Note: the PDK is modified. The flow below ran on ASAP7 with modified .lib files, in which the cells' delays, pin capacitances and power were randomly rescaled. The results are therefore not those of the original ASAP7. The other PDK files (.lef, .gds, wire RC) are unchanged.

===== src/rtl/loop_controller_pkg.sv =====
// rtl/loop_controller_pkg.sv - shared state encoding and defaults for the loop controller
package loop_controller_pkg;

    typedef enum logic [1:0] {
        LC_IDLE       = 2'd0,
        LC_SKIP       = 2'd1,
        LC_WAIT_FLUSH = 2'd2,
        LC_ERROR      = 2'd3
    } lc_state_e;

    localparam int LC_STATE_MSB       = 1;
    localparam int LC_IA_WIDTH_DEF    = 12;
    localparam int LC_DEPTH_LOG2_DEF  = 4;
    localparam int LC_SKIP_WIDTH_DEF  = 8;

endpackage


===== src/rtl/loop_controller_if.sv =====
// rtl/loop_controller_if.sv - decoded-instruction handshake between decode and the loop controller
interface loop_controller_if #(
    parameter int IA_WIDTH = 12
);
    logic                op_valid;
    logic                op_ready;
    logic                op_open;
    logic                op_close;
    logic [IA_WIDTH-1:0] op_pc;
    logic                cell_zero;

    modport master (output op_valid, op_open, op_close, op_pc, cell_zero, input op_ready);
    modport slave  (input op_valid, op_open, op_close, op_pc, cell_zero, output op_ready);
endinterface


===== src/rtl/loop_controller_stack.sv =====
// rtl/loop_controller_stack.sv - return-address LIFO holding open-bracket PCs
module loop_stack #(
    parameter int WIDTH      = 12,
    parameter int DEPTH_LOG2 = 4
) (
    input  logic                  clk,
    input  logic                  reset,
    input  logic                  push_i,
    input  logic                  pop_i,
    input  logic [WIDTH-1:0]      push_data_i,
    output logic [WIDTH-1:0]      top_o,
    output logic [DEPTH_LOG2:0]   depth_o,
    output logic                  full_o,
    output logic                  empty_o
);
    logic [WIDTH-1:0]      mem_q [2**DEPTH_LOG2];
    logic [DEPTH_LOG2:0]   depth_q;
    logic [DEPTH_LOG2-1:0] top_idx;

    always_ff @(posedge clk or negedge reset) begin
        if (!reset) begin
            depth_q <= '0;
        end else if (push_i) begin
            depth_q <= depth_q + 1'b1;
        end else if (pop_i) begin
            depth_q <= depth_q - 1'b1;
        end
    end

    // Contents are don't-care after reset, so the array carries no reset.
    always_ff @(posedge clk) begin
        if (push_i) begin
            mem_q[depth_q[DEPTH_LOG2-1:0]] <= push_data_i;
        end
    end

    assign top_idx = depth_q[DEPTH_LOG2-1:0] - {{(DEPTH_LOG2-1){1'b0}}, 1'b1};
    assign top_o   = mem_q[top_idx];
    assign depth_o = depth_q;
    assign full_o  = depth_q[DEPTH_LOG2];
    assign empty_o = (depth_q == '0);

endmodule


===== src/rtl/loop_controller.sv =====
// rtl/loop_controller.sv - bracket sequencing: return stack, backward jumps with flush, forward skip mode
module loop_controller
    import loop_controller_pkg::*;
#(
    parameter int IA_WIDTH   = LC_IA_WIDTH_DEF,
    parameter int DEPTH_LOG2 = LC_DEPTH_LOG2_DEF,
    parameter int SKIP_WIDTH = LC_SKIP_WIDTH_DEF
) (
    input  logic                clk,
    input  logic                reset,
    loop_controller_if.slave    op_if,
    output logic                skip,
    output logic                pc_load,
    output logic [IA_WIDTH-1:0] pc_d,
    output logic                flush,
    input  logic                flush_done,
    output logic [DEPTH_LOG2:0] depth,
    output logic                err_overflow,
    output logic                err_underflow
);
    lc_state_e             state_q, state_d;
    logic [SKIP_WIDTH-1:0] skip_cnt_q, skip_cnt_d;
    logic                  pc_load_q, pc_load_d;
    logic [IA_WIDTH-1:0]   pc_d_q, pc_d_d;
    logic                  ovf_q, ovf_d;
    logic                  unf_q, unf_d;

    logic                  push, pop, full, empty, xfer, is_open, is_close;
    logic [IA_WIDTH-1:0]   top;

    loop_stack #(
        .WIDTH      (IA_WIDTH),
        .DEPTH_LOG2 (DEPTH_LOG2)
    ) u_stack (
        .clk         (clk),
        .reset       (reset),
        .push_i      (push),
        .pop_i       (pop),
        .push_data_i (op_if.op_pc),
        .top_o       (top),
        .depth_o     (depth),
        .full_o      (full),
        .empty_o     (empty)
    );

    assign op_if.op_ready = (state_q == LC_IDLE) || (state_q == LC_SKIP);
    assign xfer           = op_if.op_valid && op_if.op_ready;
    // Both bracket flags together degrade to a plain non-bracket op.
    assign is_open        = op_if.op_open && !op_if.op_close;
    assign is_close       = op_if.op_close && !op_if.op_open;

    always_ff @(posedge clk or negedge reset) begin
        if (!reset) begin
            state_q    <= LC_IDLE;
            skip_cnt_q <= '0;
            pc_load_q  <= 1'b0;
            pc_d_q     <= '0;
            ovf_q      <= 1'b0;
            unf_q      <= 1'b0;
        end else begin
            state_q    <= state_d;
            skip_cnt_q <= skip_cnt_d;
            pc_load_q  <= pc_load_d;
            pc_d_q     <= pc_d_d;
            ovf_q      <= ovf_d;
            unf_q      <= unf_d;
        end
    end

    always_comb begin
        state_d    = state_q;
        skip_cnt_d = skip_cnt_q;
        pc_load_d  = 1'b0;
        pc_d_d     = pc_d_q;
        ovf_d      = ovf_q;
        unf_d      = unf_q;
        push       = 1'b0;
        pop        = 1'b0;
        unique case (state_q)
            LC_IDLE: begin
                if (xfer && is_open) begin
                    if (op_if.cell_zero) begin
                        skip_cnt_d = SKIP_WIDTH'(1);
                        state_d    = LC_SKIP;
                    end else if (full) begin
                        ovf_d   = 1'b1;
                        state_d = LC_ERROR;
                    end else begin
                        push = 1'b1;
                    end
                end else if (xfer && is_close) begin
                    if (empty) begin
                        unf_d   = 1'b1;
                        state_d = LC_ERROR;
                    end else if (op_if.cell_zero) begin
                        pop = 1'b1;
                    end else begin
                        // Loop back to the instruction after the matching '['; the entry stays pushed.
                        pc_d_d    = top + IA_WIDTH'(1);
                        pc_load_d = 1'b1;
                        state_d   = LC_WAIT_FLUSH;
                    end
                end
            end
            LC_SKIP: begin
                if (xfer && is_open) begin
                    if (&skip_cnt_q) begin
                        ovf_d   = 1'b1;
                        state_d = LC_ERROR;
                    end else begin
                        skip_cnt_d = skip_cnt_q + SKIP_WIDTH'(1);
                    end
                end else if (xfer && is_close) begin
                    skip_cnt_d = skip_cnt_q - SKIP_WIDTH'(1);
                    if (skip_cnt_q == SKIP_WIDTH'(1)) begin
                        state_d = LC_IDLE;
                    end
                end
            end
            LC_WAIT_FLUSH: begin
                if (flush_done) begin
                    state_d = LC_IDLE;
                end
            end
            default: begin
                state_d = LC_ERROR;
            end
        endcase
    end

    assign skip          = (state_q == LC_SKIP);
    assign pc_load       = pc_load_q;
    assign flush         = pc_load_q;
    assign pc_d          = pc_d_q;
    assign err_overflow  = ovf_q;
    assign err_underflow = unf_q;

endmodule


===== src/flat_wrapper.sv =====
// flat-port wrapper written by rule: the top's interface ports become plain ports
module loop_controller_flat import loop_controller_pkg::*;
#(
    parameter int IA_WIDTH   = LC_IA_WIDTH_DEF,
    parameter int DEPTH_LOG2 = LC_DEPTH_LOG2_DEF,
    parameter int SKIP_WIDTH = LC_SKIP_WIDTH_DEF
)
  (clk, reset, skip, pc_load, pc_d, flush, flush_done, depth, err_overflow, err_underflow, op_if_op_valid, op_if_op_open, op_if_op_close, op_if_op_pc, op_if_cell_zero, op_if_op_ready);
  loop_controller_if #(.IA_WIDTH(IA_WIDTH)) op_if_i ();
  input  logic clk;
  input  logic reset;
  output logic skip;
  output logic pc_load;
  output logic [IA_WIDTH-1:0] pc_d;
  output logic flush;
  input  logic flush_done;
  output logic [DEPTH_LOG2:0] depth;
  output logic err_overflow;
  output logic err_underflow;
  input wire logic [$bits(op_if_i.op_valid)-1:0] op_if_op_valid;
  input wire logic [$bits(op_if_i.op_open)-1:0] op_if_op_open;
  input wire logic [$bits(op_if_i.op_close)-1:0] op_if_op_close;
  input wire logic [$bits(op_if_i.op_pc)-1:0] op_if_op_pc;
  input wire logic [$bits(op_if_i.cell_zero)-1:0] op_if_cell_zero;
  output wire logic [$bits(op_if_i.op_ready)-1:0] op_if_op_ready;
  assign op_if_i.op_valid = op_if_op_valid;
  assign op_if_i.op_open = op_if_op_open;
  assign op_if_i.op_close = op_if_op_close;
  assign op_if_i.op_pc = op_if_op_pc;
  assign op_if_i.cell_zero = op_if_cell_zero;
  assign op_if_op_ready = op_if_i.op_ready;
  loop_controller #(.IA_WIDTH(IA_WIDTH), .DEPTH_LOG2(DEPTH_LOG2), .SKIP_WIDTH(SKIP_WIDTH)) u_core (.clk(clk), .reset(reset), .op_if(op_if_i), .skip(skip), .pc_load(pc_load), .pc_d(pc_d), .flush(flush), .flush_done(flush_done), .depth(depth), .err_overflow(err_overflow), .err_underflow(err_underflow));
endmodule

===== config.mk =====
export PLATFORM = asap7
export DESIGN_NAME = loop_controller_flat
export DESIGN_NICKNAME = d
export VERILOG_FILES = /design/src/rtl/loop_controller_pkg.sv /design/src/rtl/loop_controller_if.sv /design/src/rtl/loop_controller_stack.sv /design/src/rtl/loop_controller.sv /design/src/flat_wrapper.sv
export SDC_FILE = /design/constraint.sdc
export NUM_CORES = 1
export LEC_CHECK = 0
export ABC_AREA = 1
export BC_NLDM_LIB_FILES = /design/modified/asap7sc7p5t_AO_RVT_FF_nldm_211120.lib /design/modified/asap7sc7p5t_INVBUF_RVT_FF_nldm_220122.lib /design/modified/asap7sc7p5t_OA_RVT_FF_nldm_211120.lib /design/modified/asap7sc7p5t_SIMPLE_RVT_FF_nldm_211120.lib /design/modified/asap7sc7p5t_SEQ_RVT_FF_nldm_220123.lib
export BUFFER_PORTS_ARGS = -buffer_cell BUFx2_ASAP7_75t_R
export CAP_MARGIN = 40
export CORE_MARGIN = 1
export CORE_UTILIZATION = 64
export CORNER = BC
export CTS_BUF_LIST = BUFx2_ASAP7_75t_R BUFx4_ASAP7_75t_R BUFx8_ASAP7_75t_R
export DETAILED_ROUTE_END_ITERATION = 6
export HOLD_SLACK_MARGIN = 10.0
export PLACE_DENSITY = 0.84
export RECOVER_POWER = 50
export SLEW_MARGIN = 10
export SYNTH_ARGS = -nofsm -noshare
export SYNTH_HDL_FRONTEND = slang
export SYNTH_SLANG_ARGS = --single-unit

===== constraint.sdc =====
# times in ps, capacitances in fF
create_clock -name clk -period 305 [get_ports clk]
set_clock_uncertainty 10 [all_clocks]
set_input_delay 61 -clock clk [delete_from_list [all_inputs] [get_ports clk]]
set_output_delay 61 -clock clk [all_outputs]
set_load 1 [all_outputs]

===== asap7_excerpts/config.mk =====
# Excerpt of asap7/config.mk
# A value set with ?= is a default, which the design's own settings replace.
export DONT_USE_CELLS          = *x1p*_ASAP7* *xp*_ASAP7*
export DONT_USE_CELLS          += SDF* ICG*
export IO_PLACER_H             ?= M4
export IO_PLACER_V             ?= M5
export MIN_ROUTING_LAYER       ?= M2
export MIN_CLK_ROUTING_LAYER   ?= M4
export MAX_ROUTING_LAYER       ?= M7

===== asap7_excerpts/tech.lef =====
# Excerpt of asap7/lef/asap7_tech_1x_201209.lef
LAYER M1
  TYPE ROUTING ;
  DIRECTION VERTICAL ;
  PITCH 0.036 ;
  WIDTH 0.018 ;
END M1
LAYER M2
  TYPE ROUTING ;
  DIRECTION HORIZONTAL ;
  WIDTH 0.018 ;
  PITCH 0.045 0.036 ;
END M2
LAYER M3
  TYPE ROUTING ;
  DIRECTION VERTICAL ;
  PITCH 0.036 ;
  WIDTH 0.018 ;
END M3
LAYER M4
  TYPE ROUTING ;
  DIRECTION HORIZONTAL ;
  PITCH 0.048 ;
  WIDTH 0.024 ;
END M4
LAYER M5
  TYPE ROUTING ;
  DIRECTION VERTICAL ;
  PITCH 0.048 ;
  WIDTH 0.024 ;
END M5
LAYER M6
  TYPE ROUTING ;
  DIRECTION HORIZONTAL ;
  PITCH 0.064 ;
  WIDTH 0.032 ;
END M6
LAYER M7
  TYPE ROUTING ;
  DIRECTION VERTICAL ;
  PITCH 0.064 ;
  WIDTH 0.032 ;
  TYPE ROUTING ;
  DIRECTION VERTICAL ;
END M7
# Excerpt of asap7/lef/asap7sc7p5t_28_R_1x_220121a.lef
SITE asap7sc7p5t
  CLASS CORE ;
  SIZE 0.054 BY 0.270 ;
END asap7sc7p5t

===== asap7_excerpts/setRC.tcl =====
# Excerpt of asap7/setRC.tcl
# kohm/um and fF/um, for estimates until the routed wires are extracted.
set_layer_rc -layer M2 -resistance 4.62311E-02 -capacitance 1.84542E-01
set_layer_rc -layer M3 -resistance 3.63251E-02 -capacitance 1.53955E-01
set_layer_rc -layer M4 -resistance 2.03083E-02 -capacitance 1.89434E-01
set_layer_rc -layer M5 -resistance 1.93005E-02 -capacitance 1.71593E-01
set_layer_rc -layer M6 -resistance 1.18619E-02 -capacitance 1.76146E-01
set_layer_rc -layer M7 -resistance 1.25311E-02 -capacitance 1.47030E-01
set_wire_rc -signal -resistance 3.23151E-02 -capacitance 1.73323E-01
set_wire_rc -clock -resistance 5.13971E-02 -capacitance 1.44549E-01

===== asap7_excerpts/modified/cells.lib =====
/* Modified .lib (not the original ASAP7 values) */
/* An excerpt, not the whole library; the values are the modified ones that the flow read. Cells:
   for some kinds of gate, the type with the most instances after synthesis. It also covers part of
   the worst setup path after layout. Some of that path's arcs have their delay table, with only the
   index points near the path's slews and loads. The other tables are samples, cut to their first
   index points. Units and nominal conditions, the same in each file, are given once. Other cells,
   attributes and tables are omitted. */
/* /design/modified/asap7sc7p5t_AO_RVT_FF_nldm_211120.lib (modified) */
library (asap7sc7p5t_AO_RVT_FF_nldm_211120) {
  delay_model : table_lookup;
  capacitive_load_unit (1,ff);
  leakage_power_unit : "1pW";
  time_unit : "1ps";
  voltage_unit : "1V";
  nom_voltage : 0.77;
  lu_table_template (delay_template_7x7_x1) {
    variable_1 : input_net_transition;
    variable_2 : total_output_net_capacitance;
  }
  power_lut_template (power_template_7x7_x1) {
    variable_1 : input_transition_time;
    variable_2 : total_output_net_capacitance;
  }
  cell (AO21x1_ASAP7_75t_R) {
    area : 0.08748;
    leakage_power () {
      value : 77.9143;
    }
    pin (Y) {
      direction : output;
      function : "(A1 * A2) + (B)";
      internal_power () {
        related_pin : "B";
        when : "(!A1 * !A2)";
        rise_power (power_template_7x7_x1) {
          index_1 ("5, 10");
          index_2 ("0.72, 1.44, 2.88");
          values ( \
            "0.0834572, 0.0873834, 0.0907883", \
            "0.0794499, 0.0826807, 0.0862049" \
          );
        }
      }
    }
    pin (A1) {
      direction : input;
      capacitance : 0.595208;
    }
    pin (A2) {
      direction : input;
      capacitance : 0.608806;
    }
    pin (B) {
      direction : input;
      capacitance : 0.609084;
    }
  }
  cell (AOI21x1_ASAP7_75t_R) {
    area : 0.11664;
    pin (Y) {
      direction : output;
      function : "(!A1 * !B) + (!A2 * !B)";
      timing () {
        related_pin : "A1";
        timing_sense : negative_unate;
        timing_type : combinational;
        cell_rise (delay_template_7x7_x1) {
          index_1 ("10, 20");
          index_2 ("0.72, 1.44");
          values ( \
            "6.93188, 8.65925", \
            "8.18819, 10.2248" \
          );
        }
      }
    }
    pin (A1) {
      direction : input;
      capacitance : 1.1902;
    }
    pin (A2) {
      direction : input;
      capacitance : 1.04618;
    }
    pin (B) {
      direction : input;
      capacitance : 1.19196;
    }
  }
}
/* /design/modified/asap7sc7p5t_INVBUF_RVT_FF_nldm_220122.lib (modified) */
library (asap7sc7p5t_INVBUF_RVT_FF_nldm_211120) {
  lu_table_template (delay_template_7x7_x1) {
    variable_1 : input_net_transition;
    variable_2 : total_output_net_capacitance;
  }
  cell (BUFx2_ASAP7_75t_R) {
    area : 0.0729;
    leakage_power () {
      value : 95.6765;
    }
    pin (Y) {
      direction : output;
      function : "A";
      timing () {
        related_pin : "A";
        timing_sense : positive_unate;
        timing_type : combinational;
        cell_rise (delay_template_7x7_x1) {
          index_1 ("20, 40, 80");
          index_2 ("11.52, 23.04");
          values ( \
            "27.1883, 40.4658", \
            "30.5563, 43.8396", \
            "34.8676, 48.2318" \
          );
        }
      }
    }
    pin (A) {
      direction : input;
      capacitance : 0.455863;
    }
  }
  cell (INVx1_ASAP7_75t_R) {
    area : 0.04374;
    leakage_power () {
      value : 58.0568;
    }
    pin (Y) {
      direction : output;
      function : "!A";
      timing () {
        related_pin : "A";
        timing_sense : negative_unate;
        timing_type : combinational;
        cell_rise (delay_template_7x7_x1) {
          index_1 ("5, 10, 20");
          index_2 ("2.88, 5.76, 11.52");
          values ( \
            "7.11009, 12.0242, 21.8471", \
            "8.18233, 13.1221, 22.9252", \
            "10.4483, 15.3906, 25.1626" \
          );
        }
      }
    }
    pin (A) {
      direction : input;
      capacitance : 0.765762;
    }
  }
}
/* /design/modified/asap7sc7p5t_OA_RVT_FF_nldm_211120.lib (modified) */
library (asap7sc7p5t_OA_RVT_FF_nldm_211120) {
  lu_table_template (delay_template_7x7_x1) {
    variable_1 : input_net_transition;
    variable_2 : total_output_net_capacitance;
  }
  cell (OAI21x1_ASAP7_75t_R) {
    area : 0.11664;
    leakage_power () {
      value : 92.4903;
    }
    pin (Y) {
      direction : output;
      function : "(!A1 * !A2) + (!B)";
      timing () {
        related_pin : "A2";
        timing_sense : negative_unate;
        timing_type : combinational;
        cell_rise (delay_template_7x7_x1) {
          index_1 ("5, 10, 20");
          index_2 ("0.72, 1.44");
          values ( \
            "5.64064, 7.0303", \
            "6.50974, 7.91911", \
            "7.8605, 9.47037" \
          );
        }
      }
    }
    pin (A1) {
      direction : input;
      capacitance : 1.36313;
    }
    pin (A2) {
      direction : input;
      capacitance : 1.18681;
    }
    pin (B) {
      direction : input;
      capacitance : 1.51678;
    }
  }
}
/* /design/modified/asap7sc7p5t_SIMPLE_RVT_FF_nldm_211120.lib (modified) */
library (asap7sc7p5t_SIMPLE_RVT_FF_nldm_250407) {
  lu_table_template (delay_template_7x7) {
    variable_1 : input_net_transition;
    variable_2 : total_output_net_capacitance;
  }
  power_lut_template (power_template_7x7) {
    variable_1 : input_transition_time;
    variable_2 : total_output_net_capacitance;
  }
  cell (AND3x1_ASAP7_75t_R) {
    area : 0.08748;
    cell_leakage_power : 80.6029;
    leakage_power () {
      value : 80.6029;
    }
    pin (Y) {
      direction : output;
      function : "(A * B * C)";
      timing () {
        related_pin : "A";
        timing_sense : positive_unate;
        timing_type : combinational;
        cell_rise (delay_template_7x7) {
          index_1 ("5, 10, 20");
          index_2 ("0.72, 1.44, 2.88");
          values ( \
            "9.94133, 11.557, 14.316", \
            "10.7339, 12.3406, 15.0953", \
            "12.3049, 13.9201, 16.6834" \
          );
        }
      }
    }
    pin (A) {
      direction : input;
      capacitance : 0.607589;
    }
    pin (B) {
      direction : input;
      capacitance : 0.569576;
    }
    pin (C) {
      direction : input;
      capacitance : 0.600238;
    }
  }
  cell (FAx1_ASAP7_75t_R) {
    area : 0.20412;
    cell_leakage_power : 254.502;
    leakage_power () {
      value : 254.502;
    }
    pin (CON) {
      direction : output;
      function : "(!A * !B) + (!A * !CI) + (!B * !CI)";
      timing () {
        related_pin : "A";
        timing_sense : negative_unate;
        timing_type : combinational;
        cell_rise (delay_template_7x7) {
          index_1 ("5, 10");
          index_2 ("0.72, 1.44, 2.88");
          values ( \
            "9.69181, 12.2999, 17.4589", \
            "10.6263, 13.2432, 18.4174" \
          );
        }
      }
    }
    pin (SN) {
      direction : output;
      function : "(A * B * !CI) + (A * !B * CI) + (!A * B * CI) + (!A * !B * !CI)";
    }
    pin (A) {
      direction : input;
      capacitance : 2.08415;
    }
    pin (B) {
      direction : input;
      capacitance : 2.28682;
    }
    pin (CI) {
      direction : input;
      capacitance : 1.68432;
    }
  }
  cell (NAND2x1_ASAP7_75t_R) {
    area : 0.08748;
    cell_leakage_power : 138.743;
    leakage_power () {
      value : 138.743;
    }
    pin (Y) {
      direction : output;
      function : "(!A) + (!B)";
      timing () {
        related_pin : "A";
        timing_sense : negative_unate;
        timing_type : combinational;
        cell_rise (delay_template_7x7) {
          index_1 ("5, 10");
          index_2 ("0.72, 1.44, 2.88");
          values ( \
            "7.21209, 9.0742, 12.6938", \
            "8.7364, 10.6096, 14.2539" \
          );
        }
      }
    }
    pin (A) {
      direction : input;
      capacitance : 0.906343;
    }
    pin (B) {
      direction : input;
      capacitance : 0.907662;
    }
  }
  cell (NOR2x1_ASAP7_75t_R) {
    area : 0.08748;
    cell_leakage_power : 55.9649;
    leakage_power () {
      value : 55.9649;
    }
    pin (Y) {
      direction : output;
      function : "(!A * !B)";
      timing () {
        related_pin : "A";
        timing_sense : negative_unate;
        timing_type : combinational;
        cell_rise (delay_template_7x7) {
          index_1 ("5, 10, 20, 40");
          index_2 ("1.44, 2.88, 5.76");
          values ( \
            "7.02048, 10.0109, 15.9224", \
            "8.05568, 11.061, 16.9915", \
            "9.62984, 12.9693, 18.9552", \
            "11.7711, 15.7664, 22.5816" \
          );
        }
      }
      internal_power () {
        related_pin : "B";
        rise_power (power_template_7x7) {
          index_1 ("5, 10, 20");
          index_2 ("0.72, 1.44");
          values ( \
            "0.378805, 0.387559", \
            "0.369072, 0.376332", \
            "0.367352, 0.371036" \
          );
        }
      }
    }
    pin (A) {
      direction : input;
      capacitance : 0.893341;
    }
    pin (B) {
      direction : input;
      capacitance : 0.905436;
    }
  }
  cell (OR3x1_ASAP7_75t_R) {
    area : 0.08748;
    cell_leakage_power : 72.0786;
    leakage_power () {
      value : 72.0786;
    }
    pin (Y) {
      direction : output;
      function : "(A) + (B) + (C)";
      timing () {
        related_pin : "A";
        timing_sense : positive_unate;
        timing_type : combinational;
        cell_rise (delay_template_7x7) {
          index_1 ("5, 10, 20");
          index_2 ("0.72, 1.44, 2.88");
          values ( \
            "6.29088, 7.60164, 10.0585", \
            "7.17709, 8.4895, 10.951", \
            "8.38757, 9.71888, 12.2141" \
          );
        }
      }
    }
    pin (A) {
      direction : input;
      capacitance : 0.529493;
    }
    pin (B) {
      direction : input;
      capacitance : 0.496681;
    }
    pin (C) {
      direction : input;
      capacitance : 0.523477;
    }
  }
  cell (TIEHIx1_ASAP7_75t_R) {
    area : 0.04374;
    cell_leakage_power : 1.31457;
    leakage_power () {
      value : 1.31457;
    }
    pin (H) {
      direction : output;
      function : "1";
    }
  }
  cell (XOR2x2_ASAP7_75t_R) {
    area : 0.16038;
    cell_leakage_power : 190.841;
    leakage_power () {
      value : 190.841;
    }
    pin (Y) {
      direction : output;
      function : "(A * !B) + (!A * B)";
      timing () {
        related_pin : "A";
        timing_sense : non_unate;
        timing_type : combinational;
        cell_rise (delay_template_7x7) {
          index_1 ("5, 10");
          index_2 ("1.44, 2.88, 5.76");
          values ( \
            "18.0726, 20.0952, 23.5384", \
            "19.2206, 21.2465, 24.6889" \
          );
        }
      }
    }
    pin (A) {
      direction : input;
      capacitance : 0.876327;
    }
    pin (B) {
      direction : input;
      capacitance : 0.951931;
    }
  }
}
/* /design/modified/asap7sc7p5t_SEQ_RVT_FF_nldm_220123.lib (modified) */
library (asap7sc7p5t_SEQ_RVT_FF_nldm_220123) {
  lu_table_template (delay_template_7x7) {
    variable_1 : input_net_transition;
    variable_2 : total_output_net_capacitance;
  }
  power_lut_template (passive_power_template_7x1) {
    variable_1 : input_transition_time;
  }
  cell (DFFASRHQNx1_ASAP7_75t_R) {
    area : 0.37908;
    pin (QN) {
      direction : output;
      function : "IQN";
      timing () {
        related_pin : "CLK";
        timing_sense : non_unate;
        timing_type : rising_edge;
        cell_rise (delay_template_7x7) {
          index_1 ("5, 10");
          index_2 ("2.88, 5.76, 11.52, 23.04");
          values ( \
            "39.8226, 48.1457, 62.3039, 88.7778", \
            "41.1367, 49.4581, 63.6481, 90.0652" \
          );
        }
      }
    }
    pin (CLK) {
      direction : input;
      capacitance : 0.472963;
    }
    pin (D) {
      direction : input;
      capacitance : 0.586023;
    }
    pin (RESETN) {
      direction : input;
      capacitance : 0.754734;
    }
    pin (SETN) {
      direction : input;
      capacitance : 1.09459;
    }
    ff (IQN,IQNN) {
      clear : "!SETN";
      clocked_on : "CLK";
      next_state : "!D";
      preset : "!RESETN";
    }
  }
  cell (DFFHQNx1_ASAP7_75t_R) {
    area : 0.2916;
    leakage_power () {
      value : 168.782;
    }
    pin (QN) {
      direction : output;
      function : "IQN";
    }
    pin (CLK) {
      direction : input;
      capacitance : 0.490689;
      internal_power () {
        when : "(!D * !QN)";
        fall_power (passive_power_template_7x1) {
          index_1 ("5, 10, 20");
          values ( \
            "0.408765, 0.405466, 0.402529" \
          );
        }
      }
    }
    pin (D) {
      direction : input;
      capacitance : 0.584069;
    }
    ff (IQN,IQNN) {
      clocked_on : "CLK";
      next_state : "!D";
    }
  }
}

Results with the modified .lib:
Yosys cells after proc, flatten, opt, wreduce, memory -nomap -nowiden
Memories as Yosys holds them, arrays and structs flattened. Index checks and enable logic that the tools add are counted.

Register bits after elaboration: 30. Bits in writable memories: 192. Input bits: 19. Output and inout port bits: 23. Word-level logic and storage cells: 94. Memories kept: 1.

Memory list: u_core.u_stack.mem_q (words 16, width 12, rd ports 1, clocked after memory_dff 0, write ports 1, RTL line loop_controller_stack.sv:16) `logic [WIDTH-1:0] mem_q [2**DEPTH_LOG2];`.

$add $sub $neg: 6. Eq/ne operators: 17. Mux-type cells: 42. Bitwise operators: 3. Reduce and logical (&&, ||, !) cells: 18.

Operators by type and width (count): $mux 8 (5); $mux 2 (11); $mux 1 (21); $pmux 8 s2 (1); $add 12x1->12 const B (1); $mux 5 (2); $ne 2x2->1 const B (5); $reduce_and 5->1 (2); $ne 3x3->1 const B (3); $add 8x1->8 const B (1); $eq 8x1->1 const B (1); $reduce_and 8->1 (1); $sub 8x1->8 const B (1); $reduce_and 7->1 (1); $ne 3x1->1 const B (2); $pmux 2 s3 (1); $reduce_and 6->1 (1); $add 5x1->5 const B (1); $logic_and 1x1->1 (5); $logic_not 5->1 (1); $sub 5x1->5 const B (1); $ne 2x1->1 const B (2); $ne 4x3->1 const B (1); $ne 4x4->1 const B (1); 10 further kinds (14).

Longest topological paths before layout
Word-level depth: 9. Mapped depth: 16.

Cells and area by module
A second synthesis with hierarchy kept.

Cells, all modules: 1518. Area total of the unflattened synthesis: 186.464 um^2.

By module, submodules not included: loop_stack (times used 1, cells each 1266, area each 155.510 um^2, seq. area each 57.883 um^2); loop_controller (times used 1, cells each 252, area each 30.953 um^2, seq. area each 9.477 um^2).

Least setup slack after synthesis
Ideal clock, no wire load.

Kind: input-to-reg. Start: in op_if_op_valid. End: reg u_core.u_stack.depth_q[3], in the netlist u_core.u_stack.depth_o[3]. Library setup time: 12.5 ps. Arrival: 199.0 ps. Required time: 282.5 ps. Slack: 83.5 ps. Cell stages on the path: 10. Path buffers: 1. Cells stage by stage: AND2x2 > AND3x1 > AND2x2 > BUFx2 > INVx1 > FAx1 > FAx1 > OR4x1 > OA21x2 > XOR2x2.

Cells in the longest elaborated chain, start to end: 6.

RTL lines: start, declared (RTL line flat_wrapper.sv:20) `input wire logic [$bits(op_if_i.op_valid)-1:0] op_if_op_valid;`; $logic_and 1x1->1 (*) (RTL line loop_controller.sv:47) `assign xfer = op_if.op_valid && op_if.op_ready;`; $logic_and 1x1->1 (RTL line loop_controller.sv:91) `end else if (xfer && is_close) begin`; $mux 1 (RTL line loop_controller.sv:91); $mux 1 (RTL line loop_controller.sv:81) `if (xfer && is_open) begin`; $mux 1 (RTL line loop_controller.sv:79) `unique case (state_q)`; $reduce_bool 2->1 (no source line); end signal, assigned (RTL line loop_controller_stack.sv:24) `depth_q <= depth_q + 1'b1;`; end signal, assigned (RTL line loop_controller_stack.sv:26) `depth_q <= depth_q - 1'b1;`; end, declared (RTL line loop_controller_stack.sv:17) `logic [DEPTH_LOG2:0] depth_q;`.

Every way passes the cells marked *; elsewhere a longest branch is shown, timed or not. A chain may end at the register's enable or synchronous reset.

Worst setup path after layout
Start: reg u_core.u_stack.depth_q[0], in the netlist u_core.u_stack.depth_o[0]. End: reg u_core.pc_d_q[11], in the netlist u_core.pc_d[11].

Cells in the longest elaborated chain, start to end: 3.

RTL lines: $sub 4x1->4 / $logic_not 5->1 (equally long branches) (RTL line loop_controller_stack.sv:37, loop_controller_stack.sv:41); $mem_v2 16x12 / $not 1->1 (equally long branches); $add 12x1->12 / $reduce_and 5->1 (equally long branches); end signal, assigned (RTL line loop_controller.sv:64) `pc_d_q <= pc_d_d;`; end, declared (RTL line loop_controller.sv:24) `logic [IA_WIDTH-1:0] pc_d_q, pc_d_d;`.

Parallel ways exist; a longest one is shown, timed or not.

Use of the excerpt's cells after synthesis
Cells by type: NOR2x1 (count 334, area of all instances 29.218 um^2); AO21x1 (count 215, area of all instances 18.808 um^2); DFFHQNx1 (count 192, area of all instances 55.987 um^2); BUFx2 (count 99, area of all instances 7.217 um^2); INVx1 (count 77, area of all instances 3.368 um^2); OAI21x1 (count 57, area of all instances 6.648 um^2); AND3x1 (count 55, area of all instances 4.811 um^2); AOI21x1 (count 31, area of all instances 3.616 um^2); DFFASRHQNx1 (count 30, area of all instances 11.372 um^2); NAND2x1 (count 28, area of all instances 2.449 um^2); OR3x1 (count 10, area of all instances 0.875 um^2); XOR2x2 (count 8, area of all instances 1.283 um^2); FAx1 (count 2, area of all instances 0.408 um^2); TIEHIx1 (count 1, area of all instances 0.044 um^2); types not in the excerpt (25) (count 157, area of all instances 18.779 um^2); all cells (count 1296, area of all instances 164.885 um^2).

Slew, load and delay along the final worst setup path
Loads are pin plus wire capacitance. Wire resistance can move a delay away from a plain table lookup.

Kind: reg-to-reg. Launch clock arrival: 59.6 ps.

Arcs: DFFASRHQNx1 (arc CLK->QN, transitions rise->rise, wire delay to the input 0.0 ps, slew at the input 9.6 ps, load 8.03 fF, cell delay 54.4 ps); BUFx2 (arc A->Y, transitions rise->rise, wire delay to the input 0.6 ps, slew at the input 50.9 ps, load 17.23 fF, cell delay 36.5 ps); NOR2x2 (arc A->Y, transitions rise->fall, wire delay to the input 3.5 ps, slew at the input 52.0 ps, load 9.70 fF, cell delay 23.2 ps); INVx2 (arc A->Y, transitions fall->rise, wire delay to the input 1.6 ps, slew at the input 32.0 ps, load 22.99 fF, cell delay 24.8 ps); NOR2x1 (arc B->Y, transitions rise->fall, wire delay to the input 4.5 ps, slew at the input 53.0 ps, load 0.91 fF, cell delay 10.5 ps); NOR2x1 (arc A->Y, transitions fall->rise, wire delay to the input 0.0 ps, slew at the input 12.1 ps, load 1.60 fF, cell delay 8.7 ps); OAI21x1 (arc B->Y, transitions rise->fall, wire delay to the input 0.1 ps, slew at the input 11.5 ps, load 1.29 fF, cell delay 6.9 ps); OAI21x1 (arc A2->Y, transitions fall->rise, wire delay to the input 0.1 ps, slew at the input 10.4 ps, load 1.03 fF, cell delay 7.2 ps); NOR2x1 (arc B->Y, transitions rise->fall, wire delay to the input 0.1 ps, slew at the input 10.2 ps, load 0.99 fF, cell delay 6.3 ps); NOR2x1 (arc A->Y, transitions fall->rise, wire delay to the input 0.1 ps, slew at the input 7.6 ps, load 4.63 fF, cell delay 13.8 ps); NOR2x1 (arc B->Y, transitions rise->fall, wire delay to the input 0.7 ps, slew at the input 25.1 ps, load 0.84 fF, cell delay 7.9 ps); INVx1 (arc A->Y, transitions fall->rise, wire delay to the input 0.1 ps, slew at the input 9.2 ps, load 3.23 fF, cell delay 8.5 ps); NOR2x1 (arc A->Y, transitions rise->fall, wire delay to the input 0.2 ps, slew at the input 14.3 ps, load 1.99 fF, cell delay 10.2 ps); AOI21x1 (arc A1->Y, transitions fall->rise, wire delay to the input 0.1 ps, slew at the input 12.4 ps, load 0.95 fF, cell delay 7.8 ps); NOR2x1 (arc A->Y, transitions rise->fall, wire delay to the input 0.1 ps, slew at the input 11.5 ps, load 1.38 fF, cell delay 8.4 ps); OAI21x1 (arc A2->Y, transitions fall->rise, wire delay to the input 0.2 ps, slew at the input 9.6 ps, load 0.66 fF, cell delay 6.3 ps).

Arrival: 312.9 ps. Required time: 342.2 ps. Slack: 29.3 ps.

Results with the modified .lib:
==> qor.tcl <==
set qor(cell_with_the_most_instances_on_the_worst_path) {NOR2x1_ASAP7_75t_R}
set qor(io_buffers) 41
set qor(detail-route-antenna-nets) 0
set qor(wire_per_inst_um) 2.26
set qor(critical_path.top_delay_family) {simple AND/OR/NAND/NOR gates}
set qor(cellLeakagePower_uw) 0.118
set qor(clockBufferDepth) 3
set qor(cts-hold-fix-buffers) 2
set qor(max_slew.worst_pin.slew_ps) 124
set qor(grt_start_max_net_pins) 31
set qor(drt-total-wl_mm) 3.28
set qor(grt.m2_usage_pct) 29.8
set qor(track_usage_pct) 12.2
set qor(cts_buffers) 30
set qor(ys_dominant_reg_cell) {DFFHQNx1_ASAP7_75t_R}
set qor(post_route_standard_cell_area_excluding_fillers_um2) 173
set qor(worst_ep_required_time_ps) 342
set qor(m3_usage_pct) 25.0
set qor(crit_path_start_kind) {flop}
set qor(finalSetupTns_ps) 0
set qor(initialDrtViolationCount) 288
set qor(power.total_uw) 4710
set qor(timing.final.max_slew_violations) 0
set qor(worst-endpoint-arrival_ps) 313
set qor(post_detail_place_hpwl_mm) 2.18
set qor(grt_first_pass_wirelength_mm) 5.14
set qor(yosys_warnings) 1
set qor(num_vias) 10909
set qor(timing.critical_path.cells) {BUFx2 -> NOR2x2 -> INVx2 -> NOR2x1 -> NOR2x1 -> OAI21x1 -> OAI21x1 -> NOR2x1 -> NOR2x1 -> NOR2x1 -> INVx1 -> NOR2x1 -> AOI21x1 -> NOR2x1 -> OAI21x1}
set qor(floorplan.die.height_um) 18.1
set qor(grt.m4_usage_pct) 2.64
set qor(clock_tree.htree_level_count) 1
set qor(ir_worst_vdd_mv) 13.1
set qor(async_reset_ff_share_pct) 13.5
set qor(timing.rr.start) {u_core.u_stack.depth_o[0]$_DFFE_PN0P_}
set qor(worstSkewPairLatency_ps) 62
set qor(maxClockFrequency_ghz) 3.63
set qor(drcViolationCount) 0
set qor(postSynthRegisterBits) 222
set qor(detail_route.first_pass.iterations) 4
set qor(clk_pin_slew_ps) 10
set qor(reg2reg_depth) 15
set qor(die_area_um2) 326
set qor(std_cell_rows) 59
set qor(syn2layout_area_growth_pct) 4.78
set qor(grt.busiest_layer) {M2}
set qor(end_kind) {flop}
set qor(timing.critical_path.buf_inv) 3
set qor(timing.hold.worst.class) {in -> async}
set qor(worst_hold_slack_across_all_endpoints_ps) 11.4
set qor(layout.filler_cells) 1377
set qor(syn_avg_cell_area_um2) 0.127
set qor(drive_gt1_share_pct) 16.1
set qor(cpMaxStageDelayCell) {DFFASRHQNx1_ASAP7_75t_R}
set qor(synth-seq-area-share_pct) 40.9
set qor(gp_congestion) 0.624
set qor(status) {finished clean}
set qor(final_setup_vio_count) 0
set qor(floorplan.io_pins) 42
set qor(critPathMaxFanout) 19
set qor(total_congestion_overflow_after_global_routing) 0
set qor(postPlaceCellArea_um2) 166
set qor(vias_in_the_first_global_route) 9798
set qor(critical-path-max-stage-delay_ps) 54
set qor(cts_root_buffer) {BUFx4_ASAP7_75t_R}
set qor(finish.utilization_pct) 67.9
set qor(cts_sinks) 222
set qor(design.core.area_um2) 255
set qor(min_period_over_period_pct) 90.4
set qor(finish.net_count) 1330
set qor(rsz_0062_raised_after_global_routing) {false}
set qor(post_cts_resized) 0
set qor(min_clock_period_post_route_ps) 276
set qor(initial_core_utilization_pct) 64.8
set qor(hold_viol_final) 0
set qor(post-cts-setup-buffer-count) 0
set qor(worstReg2RegEnd) {u_core.pc_d[11]$_DFFE_PN0P_}
set qor(syn-cell-area_um2) 165
set qor(post_synth_num_cell_types) 39
set qor(timing.max_cap.violations) 0
set qor(critPathKind) {reg -> reg}
set qor(timing.max_slew.rel_slack_pct) 61.4
set qor(antenna_cells) 0
set qor(dieWidth_um) 18.1
set qor(synthCells) 1296
set qor(r2r_setup_slack_ps) 29
set qor(tritoncts) {built}
set qor(power_per_cell_area_nw_per_um2) 27300
set qor(post_drt_via_cell_ratio) 7.52
-- sequential cells by signal, indices dropped and copies added (netlist names) --
name and flops:
u_core.err_underflow 1, u_core.state_q 2, u_core.flush 1, u_core.pc_d 12, u_core.skip_cnt_q 8, u_core.u_stack.depth_o 5
u_core.err_overflow 1, u_core.u_stack.mem_q 192
-- cell usage in the layout, fill, tap and decap left out, drive strengths merged, types with 3 or more instances in the layout --
cell,count
AND2,27
XOR2,8
BUF,116
OA211,3
NAND2,30
XNOR2,3
OA21,22
DFFASRHQN,30
OA22,16
NOR2,337
AOI21,31
AND3,56
OR2,9
OR3,10
AO21,215
DFFHQN,192
INV,91
AND4,5
AOI22,10
OAI21,57
TIEHI,30
OAI22,16
NOR3,9
-- kinds of logic (layout without fill, tap and decap cells) --
kind of cell,count (synthesis),in the layout,synth area share (%)
AND/OR/NAND/NOR,488,488,26.7
AO/OA/AOI/OAI,373,373,23.2
flip-flops,222,222,40.9
buffers and inverters,199,207,7.90
XOR/XNOR,11,11,1.09
adder cells (fa/ha/maj),2,2,0.248
other,1,30,0.0265
-- cell type report --
class	count	area (um2)	area share [%]
Timing Repair Buffer	69	5.32	3.08
Tie cell	30	1.31	0.759
Sequential cell	222	67.4	39.0
Tap cell	118	3.44	1.99
Inverter	82	3.67	2.13
Clock buffer	47	6.78	3.92
Clock inverter	9	0.423	0.245
Multi-Input combinational cell	874	84.5	48.9
-- power by group --
part           switching, uW  internal [uW]
sequential               278            960
combinational           1760           1010
clock                    376            324
-- worst max path at each step --
stage / startpoint / to / slack, ps / cells after the start
3_3_place_gp: u_core.u_stack.depth_o[0]$_DFFE_PN0P_ / u_core.pc_d[7]$_DFFE_PN0P_ / 57 / 11
3_5_place_dp: u_core.u_stack.depth_o[0]$_DFFE_PN0P_ / u_core.pc_d[8]$_DFFE_PN0P_ / 54 / 10
6_report: u_core.u_stack.depth_o[0]$_DFFE_PN0P_ / u_core.pc_d[11]$_DFFE_PN0P_ / 29 / 15
4_1_cts: u_core.u_stack.depth_o[0]$_DFFE_PN0P_ / depth[0] / 47 / 3
5_1_grt: u_core.u_stack.depth_o[0]$_DFFE_PN0P_ / u_core.pc_d[11]$_DFFE_PN0P_ / 21 / 15
2_1_floorplan: op_if_op_valid / u_core.u_stack.depth_o[3]$_DFFE_PN0P_ / 84 / 10
-- cells in the mapped netlist, drive strengths merged (2+ instances only) --
library cell	count	area share, %
NAND3	2	0.19
OR2	9	0.48
OAI21	57	4.0
DFFHQN	192	34
OA211	3	0.21
INV	82	2.2
OAI22	16	1.4
AOI22	10	0.88
AND2	27	1.4
NOR2	337	18
XOR2	8	0.78
OR4	2	0.12
AOI21	31	2.2
NAND2	30	1.7
AO22	2	0.16
AND3	56	3.0
OR3	10	0.53
DFFASRHQN	30	6.9
OA21	22	1.4
FA	2	0.25
OA22	16	1.4
AO21	215	11
BUF	117	5.7
AND4	5	0.31
XNOR2	3	0.31
NOR3	9	0.88
-- metrics by stage --
step	std cells	worst slack, ps
2_1_floorplan	1325	83.5
3_3_place_gp	1393	56.7
3_5_place_dp	1393	54.2
4_1_cts	1451	46.8
5_1_grt	1451	21.4
6_report	1451	29.3
-- worst reg2reg max path, stage by stage (launching register included) --
cell and delay [ps]:
DFFASRHQNx1_ASAP7_75t_R 54, BUFx2_ASAP7_75t_R 37, NOR2x2_ASAP7_75t_R 27, INVx2_ASAP7_75t_R 26
NOR2x1_ASAP7_75t_R 15, NOR2x1_ASAP7_75t_R 9, OAI21x1_ASAP7_75t_R 7, OAI21x1_ASAP7_75t_R 7
NOR2x1_ASAP7_75t_R 6, NOR2x1_ASAP7_75t_R 14, NOR2x1_ASAP7_75t_R 9, INVx1_ASAP7_75t_R 9
NOR2x1_ASAP7_75t_R 10, AOI21x1_ASAP7_75t_R 8, NOR2x1_ASAP7_75t_R 8, OAI21x1_ASAP7_75t_R 7
-- routing by layer --
layer  wire length [um]  share of wire, %
M2                 1210                37
M7                    0                 0
M4                  408                12
M5                   61               1.9
M6                    0                 0
M3                 1610                49
Note: power is estimated with default switching activity, not from simulation.
